$ cat config.mk
export PLATFORM = asap7
export DESIGN_NAME = multicycle_control_unit
export DESIGN_NICKNAME = d
export VERILOG_FILES = /design/src/rtl/multicycle_control_unit.sv
export SDC_FILE = /design/constraint.sdc
export NUM_CORES = 1
export LEC_CHECK = 0
export BUFFER_PORTS_ARGS = -buffer_cell BUFx2_ASAP7_75t_R
export CAP_MARGIN = 5
export CORE_MARGIN = 0.75
export CORE_UTILIZATION = 44
export CORNER = WC
export DETAILED_ROUTE_END_ITERATION = 7
export HOLD_SLACK_MARGIN = 8.0
export MAX_ROUTING_LAYER = M5
export PLACE_DENSITY = 0.88
export SYNTH_ARGS = -nofsm -noshare
export SYNTH_HDL_FRONTEND = slang
export SYNTH_SLANG_ARGS = --single-unit
$ cat constraint.sdc
# times in ps, capacitances in fF
create_clock -name CLK -period 340 [get_ports CLK]
set_input_delay 68 -clock CLK [delete_from_list [all_inputs] [get_ports CLK]]
set_output_delay 68 -clock CLK [all_outputs]
set_load 2 [all_outputs]
$ cat src/rtl/multicycle_control_unit.sv
// Multicycle controller: sequences IF/ID/EXE/MEM/WB from the latched opcode and
// drives datapath enables and mux selects combinationally from the current state.
module multicycle_control_unit #(
    parameter int unsigned OPW   = 6,
    parameter int unsigned SW_ST = 3
) (
    input  logic             CLK,
    input  logic             RST_n,
    input  logic [OPW-1:0]   opcode,
    input  logic             zero,
    output logic [SW_ST-1:0] state,
    output logic             PCWre,
    output logic             IRWre,
    output logic             InsMemRW,
    output logic             RegWre,
    output logic [1:0]       RegDst,
    output logic             WrRegDSrc,
    output logic             ALUSrcB,
    output logic [2:0]       ALUOp,
    output logic             ExtSel,
    output logic             mRD,
    output logic             mWR,
    output logic             DBDataSrc,
    output logic [1:0]       PCSrc
);

    typedef enum logic [SW_ST-1:0] {
        S_IF   = SW_ST'(0),
        S_ID   = SW_ST'(1),
        S_EXE  = SW_ST'(2),
        S_MEM  = SW_ST'(3),
        S_WB   = SW_ST'(4),
        S_HALT = SW_ST'(7)
    } state_e;

    localparam logic [OPW-1:0] OP_ADD  = OPW'(6'b000000);
    localparam logic [OPW-1:0] OP_SUB  = OPW'(6'b000001);
    localparam logic [OPW-1:0] OP_ADDI = OPW'(6'b000010);
    localparam logic [OPW-1:0] OP_OR   = OPW'(6'b010000);
    localparam logic [OPW-1:0] OP_AND  = OPW'(6'b010001);
    localparam logic [OPW-1:0] OP_ORI  = OPW'(6'b010010);
    localparam logic [OPW-1:0] OP_SLT  = OPW'(6'b100110);
    localparam logic [OPW-1:0] OP_SW   = OPW'(6'b110000);
    localparam logic [OPW-1:0] OP_LW   = OPW'(6'b110001);
    localparam logic [OPW-1:0] OP_BEQ  = OPW'(6'b110100);
    localparam logic [OPW-1:0] OP_BNE  = OPW'(6'b110101);
    localparam logic [OPW-1:0] OP_J    = OPW'(6'b111000);
    localparam logic [OPW-1:0] OP_JR   = OPW'(6'b111001);
    localparam logic [OPW-1:0] OP_JAL  = OPW'(6'b111010);
    localparam logic [OPW-1:0] OP_HALT = OPW'(6'b111111);

    state_e     r_state;
    state_e     w_next;
    logic [2:0] w_aluop;
    logic       w_alusrcb;
    logic       w_extsel;
    logic       w_rtype;
    logic       w_itype;
    logic       w_branch;
    logic       w_taken;

    // Opcode decode shared by EXE and MEM (ALU controls are held through MEM)
    always_comb begin
        w_aluop   = 3'b000;
        w_alusrcb = 1'b0;
        w_extsel  = 1'b0;
        w_rtype   = 1'b0;
        w_itype   = 1'b0;
        w_branch  = 1'b0;
        case (opcode)
            OP_ADD:  w_rtype = 1'b1;
            OP_SUB:  begin w_rtype = 1'b1; w_aluop = 3'b001; end
            OP_OR:   begin w_rtype = 1'b1; w_aluop = 3'b011; end
            OP_AND:  begin w_rtype = 1'b1; w_aluop = 3'b100; end
            OP_SLT:  begin w_rtype = 1'b1; w_aluop = 3'b110; end
            OP_ADDI: begin w_itype = 1'b1; w_alusrcb = 1'b1; w_extsel = 1'b1; end
            OP_ORI:  begin w_itype = 1'b1; w_alusrcb = 1'b1; w_aluop = 3'b011; end
            OP_LW:   begin w_itype = 1'b1; w_alusrcb = 1'b1; w_extsel = 1'b1; end
            OP_SW:   begin w_alusrcb = 1'b1; w_extsel = 1'b1; end
            OP_BEQ,
            OP_BNE:  begin w_branch = 1'b1; w_aluop = 3'b001; w_extsel = 1'b1; end
            default: ;
        endcase
    end

    assign w_taken = ((opcode == OP_BEQ) && zero) || ((opcode == OP_BNE) && !zero);

    always_ff @(posedge CLK or negedge RST_n) begin
        if (!RST_n) r_state <= S_IF;
        else        r_state <= w_next;
    end

    assign state = r_state;

    // Next state and outputs; everything is forced low while reset is held
    always_comb begin
        w_next    = r_state;
        PCWre     = 1'b0;
        IRWre     = 1'b0;
        InsMemRW  = 1'b0;
        RegWre    = 1'b0;
        RegDst    = 2'b00;
        WrRegDSrc = 1'b0;
        ALUSrcB   = 1'b0;
        ALUOp     = 3'b000;
        ExtSel    = 1'b0;
        mRD       = 1'b0;
        mWR       = 1'b0;
        DBDataSrc = 1'b0;
        PCSrc     = 2'b00;
        case (r_state)
            S_IF: begin
                InsMemRW = 1'b1;
                IRWre    = 1'b1;
                w_next   = S_ID;
            end
            S_ID: begin
                case (opcode)
                    OP_J:    begin PCSrc = 2'b11; PCWre = 1'b1; w_next = S_IF; end
                    OP_JR:   begin PCSrc = 2'b10; PCWre = 1'b1; w_next = S_IF; end
                    OP_JAL:  begin
                        PCSrc  = 2'b11;
                        PCWre  = 1'b1;
                        RegWre = 1'b1;
                        w_next = S_IF;
                    end
                    OP_HALT: w_next = S_HALT;
                    OP_ADD, OP_SUB, OP_ADDI, OP_OR, OP_AND, OP_ORI, OP_SLT,
                    OP_SW, OP_LW, OP_BEQ, OP_BNE: w_next = S_EXE;
                    default: begin PCWre = 1'b1; w_next = S_IF; end
                endcase
            end
            S_EXE: begin
                ALUOp   = w_aluop;
                ALUSrcB = w_alusrcb;
                ExtSel  = w_extsel;
                if (w_branch) begin
                    PCWre  = 1'b1;
                    PCSrc  = w_taken ? 2'b01 : 2'b00;
                    w_next = S_IF;
                end else if ((opcode == OP_SW) || (opcode == OP_LW)) begin
                    w_next = S_MEM;
                end else begin
                    w_next = S_WB;
                end
            end
            S_MEM: begin
                ALUOp   = w_aluop;
                ALUSrcB = w_alusrcb;
                ExtSel  = w_extsel;
                if (opcode == OP_SW) begin
                    mWR    = 1'b1;
                    PCWre  = 1'b1;
                    w_next = S_IF;
                end else if (opcode == OP_LW) begin
                    mRD    = 1'b1;
                    w_next = S_WB;
                end else begin
                    w_next = S_IF;
                end
            end
            S_WB: begin
                RegWre    = 1'b1;
                WrRegDSrc = 1'b1;
                PCWre     = 1'b1;
                w_next    = S_IF;
                if (w_rtype)      RegDst = 2'b10;
                else if (w_itype) RegDst = 2'b01;
                if (opcode == OP_LW) begin
                    DBDataSrc = 1'b1;
                    mRD       = 1'b1;
                end
            end
            S_HALT: w_next = S_HALT;
            default: w_next = S_IF;
        endcase
        if (!RST_n) begin
            PCWre     = 1'b0;
            IRWre     = 1'b0;
            InsMemRW  = 1'b0;
            RegWre    = 1'b0;
            RegDst    = 2'b00;
            WrRegDSrc = 1'b0;
            ALUSrcB   = 1'b0;
            ALUOp     = 3'b000;
            ExtSel    = 1'b0;
            mRD       = 1'b0;
            mWR       = 1'b0;
            DBDataSrc = 1'b0;
            PCSrc     = 2'b00;
        end
    end

endmodule

-- Yosys cells after proc, flatten, opt, wreduce, memory -nomap -nowiden
Index checks and enable logic that the tools add are counted.
W data, S select, Z words.
- flip-flop bits (word level): 3
- output and inout port bits: 20
- logic and storage cells: 85
- eq/ne operators: 19
- muxes and demuxes: 47
- reduce and logical (&&, ||, !) cells: 18
- operator list (kind ; count):
    $eq A6 B6 Y1 const B ; 9
    $mux W1 ; 29
    $eq A6 B5 Y1 const B ; 3
    $mux W3 ; 6
    $pmux W3 S5 ; 1
    $pmux W3 S4 ; 1
    $reduce_or A12 Y1 ; 1
    $reduce_or A11 Y1 ; 1
    $reduce_or A5 Y1 ; 2
    $mux W2 ; 4
    $pmux W2 S2 ; 2
    $reduce_or A2 Y1 ; 4
    $eq A3 B2 Y1 const B ; 2
    $eq A3 B3 Y1 const B ; 2
    $eq A6 B1 Y1 const B ; 1
    $eq A6 B2 Y1 const B ; 1
    $logic_not A6 Y1 ; 1
    $pmux W3 S2 ; 1
    $reduce_or A3 Y1 ; 2
    $pmux W1 S2 ; 2
    $pmux W1 S4 ; 1
    $reduce_or A4 Y1 ; 1
    $eq A3 B1 Y1 const B ; 1
    $logic_not A3 Y1 ; 1
    3 further kinds ; 5

-- Logic depth before layout (Yosys ltp)
Gate-level depths: netlist of run 1.
- depth after elaboration: 7
- depth in mapped cells: 6

-- Worst setup path after synthesis of run 1
OpenSTA, ideal clock, no wires.
- path type: reg-to-output
- start: register r_state[2] (netlist: state[2])
- end: output RegWre
- data arrival time: 326.0 ps
- data required time: 272.0 ps
- setup slack: -54.0 ps
- cell stages (with the launch flop): 6
- buffers on the path: 1
- cell sequence: DFFASRHQNx1 INVx1 OR4x1 NOR2x1 AO32x1 BUFx2
- longest elaborated chain between the ends: 3
- RTL lines (element ; RTL line ; text):
    start, declared ; 52 ; state_e r_state;
    start signal, assigned ; 90 ; else r_state <= w_next;
    $eq A3 B3 Y1 or $eq A3 B1 Y1 (tied branches) ; 111 ; case (r_state)
    $pmux W1 S2 (*) ; 111 ;
    $mux W1 (*) ; 177 ; if (!RST_n) begin
    end, declared ; 15 ; output logic RegWre,
Every way passes the cells marked *; elsewhere a longest branch is shown, timed or not.

-- Worst setup path after layout of run 1
- start: register r_state[2] (netlist: state[2])
- end: output PCSrc[0]
- longest elaborated chain between the ends: 3
- RTL lines (element ; RTL line ; text):
    $eq A3 B2 Y1 or $eq A3 B1 Y1 (tied branches) ; 111 ;
    $pmux W2 S2 (*) ; 111 ;
    $mux W2 (*) ; 177 ;
    end, declared ; 24 ; output logic [1:0] PCSrc
Marks and branches as above.

==> results of run 1 <==
[stage by stage]
| step | hold slack [ps] | total power, mW | cell area [sq um] |
|---|---|---|---|
| after detailed placement | 128 | 0.0561 | 13.6 |
| after global placement | 127 | 0.0554 | 13.6 |
| final | 76.8 | 0.0941 | 15.7 |
| after global routing | 77.8 | 0.0978 | 15.7 |
| after floorplan | 39.8 | 0.0418 | 9.16 |
| after CTS | 73.5 | 0.0795 | 14.4 |
[layer usage]
layer	part of all wire, %	wire (um)	up-vias	global-route usage [%]
M1	-	-	449	-
M2	32	88	559	17.6
M3	50	135	93	19.2
M4	11	30	24	2.44
M5	5.9	16	0	3.30
M6	0	0	0	-
M7	0	0	-	-
[logic make-up (layout without fill, tap and decap cells)]
| logic type | Yosys count | after routing | share of synthesized area, % |
|---|---|---|---|
| AO/OA/AOI/OAI | 22 | 22 | 26.0 |
| other | 1 | 3 | 0.488 |
| flip-flops | 3 | 3 | 12.7 |
| AND/OR/NAND/NOR | 45 | 45 | 47.2 |
| buffers and inverters | 19 | 83 | 13.7 |
[critical path, cell delays in order (launching register included)]
cell	delay, ps
DFFASRHQNx1	109
INVx2	22
OR4x1	65
NOR2x1	33
OA21x2	38
AO21x1	22
BUFx3	27
[final cells by class]
cell class	instances	area share [%]
Multi-Input combinational cell	67	43.4
Timing Repair Buffer	67	37.0
Sequential cell	3	7.24
Tap cell	32	5.94
Inverter	12	3.81
Clock buffer	4	1.86
Tie cell	3	0.836
[layout by cell type, fill, tap and decap left out, types with 2 or more instances in the layout]
| cell | netlist | final |
|---|---|---|
| BUFx4f | 0 | 2 |
| OA211x2 | 3 | 3 |
| TIEHIx1 | 1 | 3 |
| AND2x4 | 1 | 3 |
| AND2x2 | 8 | 6 |
| AO21x1 | 7 | 7 |
| AND3x1 | 10 | 8 |
| OA21x2 | 6 | 6 |
| BUFx3 | 0 | 17 |
| INVx2 | 1 | 2 |
| NAND2x1 | 2 | 2 |
| NOR2x1 | 6 | 6 |
| BUFx6f | 1 | 8 |
| OR3x1 | 8 | 8 |
| INVx1 | 11 | 9 |
| BUFx2 | 5 | 44 |
| DFFASRHQNx1 | 3 | 3 |
| AND4x1 | 4 | 4 |
| AND5x1 | 2 | 2 |
| OAI21x1 | 3 | 3 |
[report_power, final]
| group | total (mW) | leakage (nW) | switching [mW] | internal [mW] |
|---|---|---|---|---|
| Sequential | 0.0122 | 6.23 | 0.00252 | 0.00965 |
| Combinational | 0.0684 | 255 | 0.0284 | 0.0398 |
| Clock | 0.0135 | 3.77 | 0.00440 | 0.00913 |
[worst paths after layout]
path | from | end | slack [ps] | cells past startpoint
max in group asynchronous | RST_n | state[2] | 239 | 3
min | RST_n | state[0] | 77 | 3
min reg2reg | state[0] | state[2] | 181 | 3
max | state[2] | PCSrc[0] | -95 | 6
min in group CLK | opcode[5] | state[0] | 119 | 3
max reg2reg | state[0] | state[1] | -8 | 7
[timing repair]
item,4_1_cts,5_1_grt
cloned,0,0
gates resized for setup,12,29
endpoints found under the setup margin,18,20
pin swaps,4,4
setup buffers,4,7
==> impl_metrics.csv, run 1 <==
group,metric,value,unit
run_status,status,"finished, violations left",
run_status,violations,"setup timing",
die,io_pins,29,
cts,cts_hold_buf,0,
worst_setup_path,worst_setup_path_start_kind,"flip-flop",
pwr,leakagePower,265,nW
timing,rsz0062_at_grt,"yes",
placed_design,post-place-ws,-55.2,ps
detailed_routing,routedWlPerCell,1.44,um
timing,setup_tns,-1102,ps
flow_run,cap_violations,0,
timing,worst_pin_slew,78.8,ps
global_routing,grt_pass1_wl,407,um
timing,skew,2.85,ps
placed_design,gp_congestion,0.545,
die,chipHeight,6.01,um
yosys,ys.warnings.count,1,
timing,maxSlewHeadroom,75.4,%
timing,hold_viol,0,
final_layout,multiInputGateArea,6.81,sq um
placed_design,port_buffers,28,
worst_setup_path,worstSetupPathType,"reg2out",
timing,period_minus_slack,435,ps
yosys,ys_ff_latch,3,
detailed_routing,remaining_drc_errors,0,
cts,cts_max_path_buffers,2,
die,initial_core_util,46.3,%
cts,htree_levels,1,
final_layout,syn_to_final_growth,75.1,%
final_layout,stdcell_count,188,
yosys,netlist.area_leader.share,12.7,%
yosys,synth_flop_cell,"DFFASRHQNx1",
die,dieArea,36.2,sq um
timing,post-route-period-util,128,%
die,core,19.4,sq um
detailed_routing,wl,271,um
yosys,ys_top_cells_by_area,"DFFASRHQNx1, AND3x1, AND2x2",
worst_setup_path,cp_max_fo,6,
detailed_routing,viasPerCell,5.98,
cts,cts_tree,"done",
yosys,synth.avg_cell_area,0.0996,sq um
global_routing,grt_util_all_layers,11.5,%
cts,cts.sinks,3,
placed_design,placed_cells,175,
yosys,syn-instance-count,90,
die,rows,16,
final_layout,drive_gt1_share,62.8,%
yosys,synth_most_common_cell,"INVx1",
cts,cts_made_buffers,3,
final_layout,finish.utilization,81.1,%
yosys,synth_area,8.97,sq um
placed_design,hpwlAfterDp,198,um
timing,fin_ws,-94.7,ps
pwr,powerDensity,5990,nW/um^2
detailed_routing,num_vias,1125,
yosys,synth.distinct_cells,26,
detailed_routing,antenna_left,0,
timing,fmax,2300,MHz
timing,finalSetupViolCount,19,
final_layout,regArea,1.14,sq um
hold_path,hp-class,"in2async",
worst_setup_path,crit_path_end_kind,"output port",
yosys,yosysSeqAreaShare,12.7,%
cts,clock-root-buffer,"BUFx2",
final_layout,largest_reg_flops,3,
worst_setup_path,cp.arrival,367,ps
cts,path_clk_slew,16,ps
final_layout,antenna_cells,0,
global_routing,grt_pass1_vias,1061,
final_layout,num-nets-final,166,
detailed_routing,drtIter0Drc,17,
timing,drv_slew,0,
detailed_routing,dr.pass1.iters,2,
yosys,synthArstFlopShare,100,%
final_layout,fillerInstances,102,
global_routing,gr-total-overflow,0,
pwr,ir_worst_vdd,0.00272,V
yosys,yosys.area.top_type,"DFFASRHQNx1",
yosys,synthTopCellsByCount,"INVx1, AND3x1, AND2x2, OR3x1, AO21x1",
global_routing,grt_start_max_net_pins,11,
worst_setup_path,cp.required,272,ps
die,die_w,6.01,um
cts,clk_latency,51,ps
Note: power is estimated with default switching activity, not from simulation.
==> run 2, diff against run 1 <==
--- a/config.mk
+++ b/config.mk
@@ -14,6 +14,7 @@
 export HOLD_SLACK_MARGIN = 8.0
 export MAX_ROUTING_LAYER = M5
 export PLACE_DENSITY = 0.88
+export REMOVE_ABC_BUFFERS = 1
 export SYNTH_ARGS = -nofsm -noshare
 export SYNTH_HDL_FRONTEND = slang
 export SYNTH_SLANG_ARGS = --single-unit
==> impl_metrics.csv, run 2 (same netlist as run 1, synthesis figures left out) <==
group,metric,value,unit
detailed_routing,dr.pass1.iters,2,
worst_setup_path,cp.arrival,381,ps
pwr,comb_power_share,74.4,%
pwr,powerDensity,6130,nW/um^2
final_layout,largest_reg_flops,3,
pwr,ir_worst_vdd,0.00577,V
pwr,switchingPower,0.0380,mW
final_layout,syn_to_final_growth,79.8,%
run_status,violations,"setup timing",
worst_setup_path,worst_setup_path_start_kind,"flip-flop",
global_routing,grt_pass1_wl,503,um
timing,maxSlewHeadroom,80.8,%
timing,skew,2.73,ps
final_layout,finish.utilization,83.3,%
final_layout,drive_gt1_share,63.3,%
timing,holdWs,41.7,ps
placed_design,gp_congestion,0.619,
timing,post-route-period-util,132,%
final_layout,fillerInstances,86,
final_layout,antenna_cells,0,
die,rows,16,
global_routing,grt_start_max_net_pins,13,
detailed_routing,antenna_left,0,
flow_run,cap_violations,0,
timing,fin_ws,-109,ps
timing,hold_viol,0,
detailed_routing,num_vias,1214,
placed_design,hpwlAfterDp,211,um
worst_setup_path,cp_max_fo,4,
die,die_w,6.01,um
final_layout,layout_common_cells,"BUFx2, BUFx6f, BUFx3, INVx1, OR3x1",
detailed_routing,wl,333,um
worst_setup_path,crit_path_end_kind,"output port",
final_layout,num-nets-final,168,
worst_setup_path,worstSetupPathType,"reg2out",
timing,drv_slew,0,
die,core,19.4,sq um
timing,fmax,2230,MHz
global_routing,grt_util_all_layers,14.7,%
run_status,status,"finished, violations left",
final_layout,layout_commonest_cell,"BUFx2",
timing,rsz0062_at_grt,"yes",
pwr,power.share.sequential,11.9,%
pwr,p_int,0.0606,mW
detailed_routing,routedWlPerCell,1.75,um
pwr,total_power,0.0988,mW
cts,cts_made_buffers,3,
cts,htree_levels,1,
pwr,p_clk_share,13.8,%
timing,period_minus_slack,449,ps
global_routing,gr-total-overflow,0,
cts,cts.sinks,3,
cts,cts_max_path_buffers,2,
hold_path,hp-class,"in2async",
cts,cts_hold_buf,0,
cts,clk_latency,51,ps
die,chipHeight,6.01,um
die,initial_core_util,46.3,%
cts,cts_tree,"done",
detailed_routing,viasPerCell,6.39,
global_routing,grt_pass1_vias,1135,
detailed_routing,remaining_drc_errors,0,
detailed_routing,drtIter0Drc,40,
placed_design,port_buffers,28,
cts,clock-root-buffer,"BUFx2",
die,io_pins,29,
pwr,switching_share,38.4,%
worst_setup_path,cp.required,272,ps
cts,path_clk_slew,14,ps
pwr,leakagePower,278,nW
die,dieArea,36.2,sq um
timing,finalSetupViolCount,19,
timing,worst_pin_slew,61.4,ps
## run 2: worst paths after layout
check,start,end,slack (ps),cells past startpoint
max,state[2],PCSrc[0],-109,6
min,RST_n,state[0],42,2
max reg2reg,state[0],state[1],-12,7
min reg2reg,state[0],state[2],181,3
max in group asynchronous,RST_n,state[2],230,3
min in group CLK,opcode[1],state[2],111,3
## run 2: repair_timing
action / 4_1_cts / 5_1_grt
setup buffers: 5 / 2
gates resized for setup: 35 / 6
pin swaps: 4 / 2
setup endpoints to repair: 19 / 21
## run 2: routing by layer
layer / routed length (um) / GRT usage [%] / share of wire, % / vias to the layer above
M5: 8 / 2.28 / 2.4 / 0
M4: 47 / 3.41 / 14 / 15
M7: 0 / - / 0 / -
M1: - / - / - / 453
M6: 0 / - / 0 / 0
M3: 179 / 25.7 / 54 / 138
M2: 98 / 22.3 / 29 / 608
## run 2: layout make-up
type	count	area [sq um]	area share, %
Sequential cell	3	1.14	7.05
Clock buffer	4	0.292	1.81
Inverter	12	0.583	3.62
Timing Repair Buffer	69	6.12	38.0
Tie cell	3	0.131	0.814
Tap cell	32	0.933	5.79
Multi-Input combinational cell	67	6.93	42.9
## run 2: critical path: stages (launching register included)
cell and delay (ps):
DFFASRHQNx1 97, INVx1 27, OR4x1 72, NOR2x1 40, OA21x2 43, AO21x1 23, BUFx3 28
## run 2: per-stage QoR
step / instances / instance area (sq um) / TNS [ps] / setup WS, ps
after floorplan: 85 / 8.37 / -278 / -53.8
after global placement: 179 / 13.9 / -473 / -51.2
after detailed placement: 179 / 13.9 / -532 / -57.0
after CTS: 188 / 15.8 / -1065 / -99.7
after global routing: 190 / 16.1 / -1476 / -119
final: 190 / 16.1 / -1307 / -109
## run 2: power by group through the flow
stage               Clock (mW)  Combinational [mW]  Sequential (mW)
global route            0.0143              0.0753           0.0120
floorplan                    0              0.0234           0.0133
CTS                     0.0133              0.0690           0.0117
global placement             0              0.0453           0.0124
finish                  0.0136              0.0735           0.0117
detailed placement           0              0.0459           0.0126
==> run 3, diff against run 2 <==
--- a/config.mk
+++ b/config.mk
@@ -8,12 +8,13 @@
 export BUFFER_PORTS_ARGS = -buffer_cell BUFx2_ASAP7_75t_R
 export CAP_MARGIN = 5
 export CORE_MARGIN = 0.75
-export CORE_UTILIZATION = 44
+export CORE_UTILIZATION = 45
 export CORNER = WC
+export CTS_BUF_LIST = BUFx8_ASAP7_75t_R
 export DETAILED_ROUTE_END_ITERATION = 7
 export HOLD_SLACK_MARGIN = 8.0
 export MAX_ROUTING_LAYER = M5
-export PLACE_DENSITY = 0.88
+export PLACE_DENSITY = 0.89
 export REMOVE_ABC_BUFFERS = 1
 export SYNTH_ARGS = -nofsm -noshare
 export SYNTH_HDL_FRONTEND = slang
==> impl_metrics.csv, run 3 (same netlist as run 1, synthesis figures left out) <==
group,metric,value,unit
run_status,status,"finished, violations left",
run_status,violations,"setup timing",
worst_setup_path,worstPathCellList,"INVx2, AND3x1, AND5x1, OA21x2, AO21x1, BUFx3",
placed_design,placed_cell_area,13.9,sq um
final_layout,regArea,1.14,sq um
worst_setup_path,crit_path_end_kind,"output port",
final_layout,stdcell_count,189,
cts,cts_made_buffers,3,
pwr,switchingPower,0.0380,mW
timing,worst_pin_slew,65.8,ps
timing,post-route-period-util,134,%
cts,path_clk_slew,13,ps
final_layout,layout_commonest_cell,"BUFx2",
die,initial_core_util,46.9,%
die,chipHeight,5.96,um
worst_setup_path,worstSetupPathType,"reg2out",
final_layout,fillerInstances,76,
pwr,total_power,0.109,mW
cts,cts_tree,"done",
timing,fmax,2200,MHz
timing,drv_slew,0,
final_layout,largest_reg_flops,3,
global_routing,grt_pass1_vias,1136,
placed_design,gp_congestion,0.627,
detailed_routing,dr.pass1.iters,4,
pwr,leakagePower,315,nW
cts,clk_latency,57,ps
pwr,powerDensity,6490,nW/um^2
pwr,ir_worst_vdd,0.00458,V
detailed_routing,antenna_left,0,
final_layout,syn_to_final_growth,86.8,%
placed_design,placed_cells,178,
die,rows,16,
detailed_routing,dr_wl_m3,181,um
final_layout,final_area,16.8,sq um
die,io_pins,29,
pwr,comb_power_share,61.8,%
worst_setup_path,rrSetupSlack,7,ps
final_layout,finish.utilization,87.6,%
worst_setup_path,critical_path_buf_inv_count,2,
worst_setup_path,cpPeakStageDelay,101,ps
cts,clock-root-buffer,"BUFx8",
detailed_routing,drtIter0Drc,5,
worst_setup_path,cp.arrival,387,ps
cts,cts_max_path_buffers,2,
flow_run,cap_violations,0,
final_layout,num-nets-final,167,
worst_setup_path,worst_path_max_delay_cell,"DFFASRHQNx1",
detailed_routing,m2_length,107,um
pwr,switching_share,34.9,%
global_routing,grt_start_max_net_pins,10,
timing,skew,0.676,ps
final_layout,layout_common_cells,"BUFx2, BUFx3, BUFx6f, INVx1",
global_routing,gr-total-overflow,0,
cts,cts.sinks,3,
timing,rsz0062_at_grt,"yes",
pwr,p_int,0.0705,mW
timing,fin_ws,-115,ps
worst_setup_path,worst_setup_path_start_kind,"flip-flop",
timing,setup_tns,-1388,ps
worst_setup_path,cp_top_family,"simple AND/OR/NAND/NOR gates",
placed_design,hpwlAfterDp,223,um
cts,htree_levels,1,
final_layout,multiInputGateArea,7.09,sq um
detailed_routing,wl,353,um
final_layout,antenna_cells,0,
die,die_w,5.96,um
timing,holdWs,69.6,ps
global_routing,grt_util_all_layers,16.6,%
detailed_routing,remaining_drc_errors,0,
die,dieArea,35.6,sq um
worst_setup_path,cp.required,272,ps
detailed_routing,routedWlPerCell,1.87,um
die,core,19.1,sq um
placed_design,port_buffers,28,
timing,finalSetupViolCount,19,
worst_setup_path,cp_max_fo,4,
hold_path,hp-class,"in2async",
pwr,power.share.sequential,11.1,%
final_layout,drive_gt1_share,61.8,%
detailed_routing,m4WireLength,43,um
detailed_routing,num_vias,1210,
timing,maxSlewHeadroom,79.4,%
placed_design,post-place-ws,-59.1,ps
timing,period_minus_slack,455,ps
pwr,p_clk_share,27.0,%
timing,hold_viol,0,
cts,cts_hold_buf,0,
global_routing,grt_pass1_wl,540,um
detailed_routing,viasPerCell,6.40,
[run 3: cell count changes in the layout (fill, tap and decap cells not counted), moves of 3 or more]
cell / delta
BUFx6f: +3
AND2x2: -3
BUFx2: -14
AND2x4: +3
BUFx3: +7
BUFx8: +3
[run 3: worst paths after layout]
check / startpoint / to / depth (start not counted)
max in group asynchronous: RST_n / state[1] / 3
min in group CLK: opcode[3] / state[2] / 4
min reg2reg: state[0] / state[2] / 4
max reg2reg: state[2] / state[2] / 7
max: state[1] / PCSrc[0] / 6
min: RST_n / state[2] / 3
[run 3: power by group through the flow]
stage | sequential (mW) | clock (mW) | combinational, mW
6_report | 0.0121 | 0.0294 | 0.0672
5_1_grt | 0.0122 | 0.0301 | 0.0692
4_1_cts | 0.0119 | 0.0287 | 0.0620
3_5_place_dp | 0.0120 | 0 | 0.0490
3_3_place_gp | 0.0119 | 0 | 0.0478
2_1_floorplan | 0.0133 | 0 | 0.0234
[run 3: tightest hold or removal path: cells and delay by family]
kind	cells	cell delay [ps]
buffers and inverters	3	94
[run 3: routing by layer]
| metal | part of all wire, % | GRT usage, % | up-vias |
|---|---|---|---|
| M1 | - | - | 451 |
| M2 | 30 | 23.6 | 613 |
| M3 | 51 | 28.3 | 119 |
| M4 | 12 | 4.06 | 27 |
| M5 | 5.7 | 5.26 | 0 |
| M6 | 0 | - | 0 |
| M7 | 0 | - | - |
[run 3: layout make-up]
class / instances / share of cell area [%]
Timing Repair Buffer: 68 / 37.8
Multi-Input combinational cell: 67 / 42.3
Sequential cell: 3 / 6.79
Clock inverter: 1 / 0.261
Inverter: 12 / 3.39
Clock buffer: 3 / 3.13
Tie cell: 3 / 0.783
Tap cell: 32 / 5.57
[run 3: timing repair]
| item | in CTS | in global routing |
|---|---|---|
| resized for setup | 50 | 10 |
| pin swaps | 8 | 6 |
| endpoints found under the setup margin | 18 | 20 |
| setup buffers | 3 | 7 |
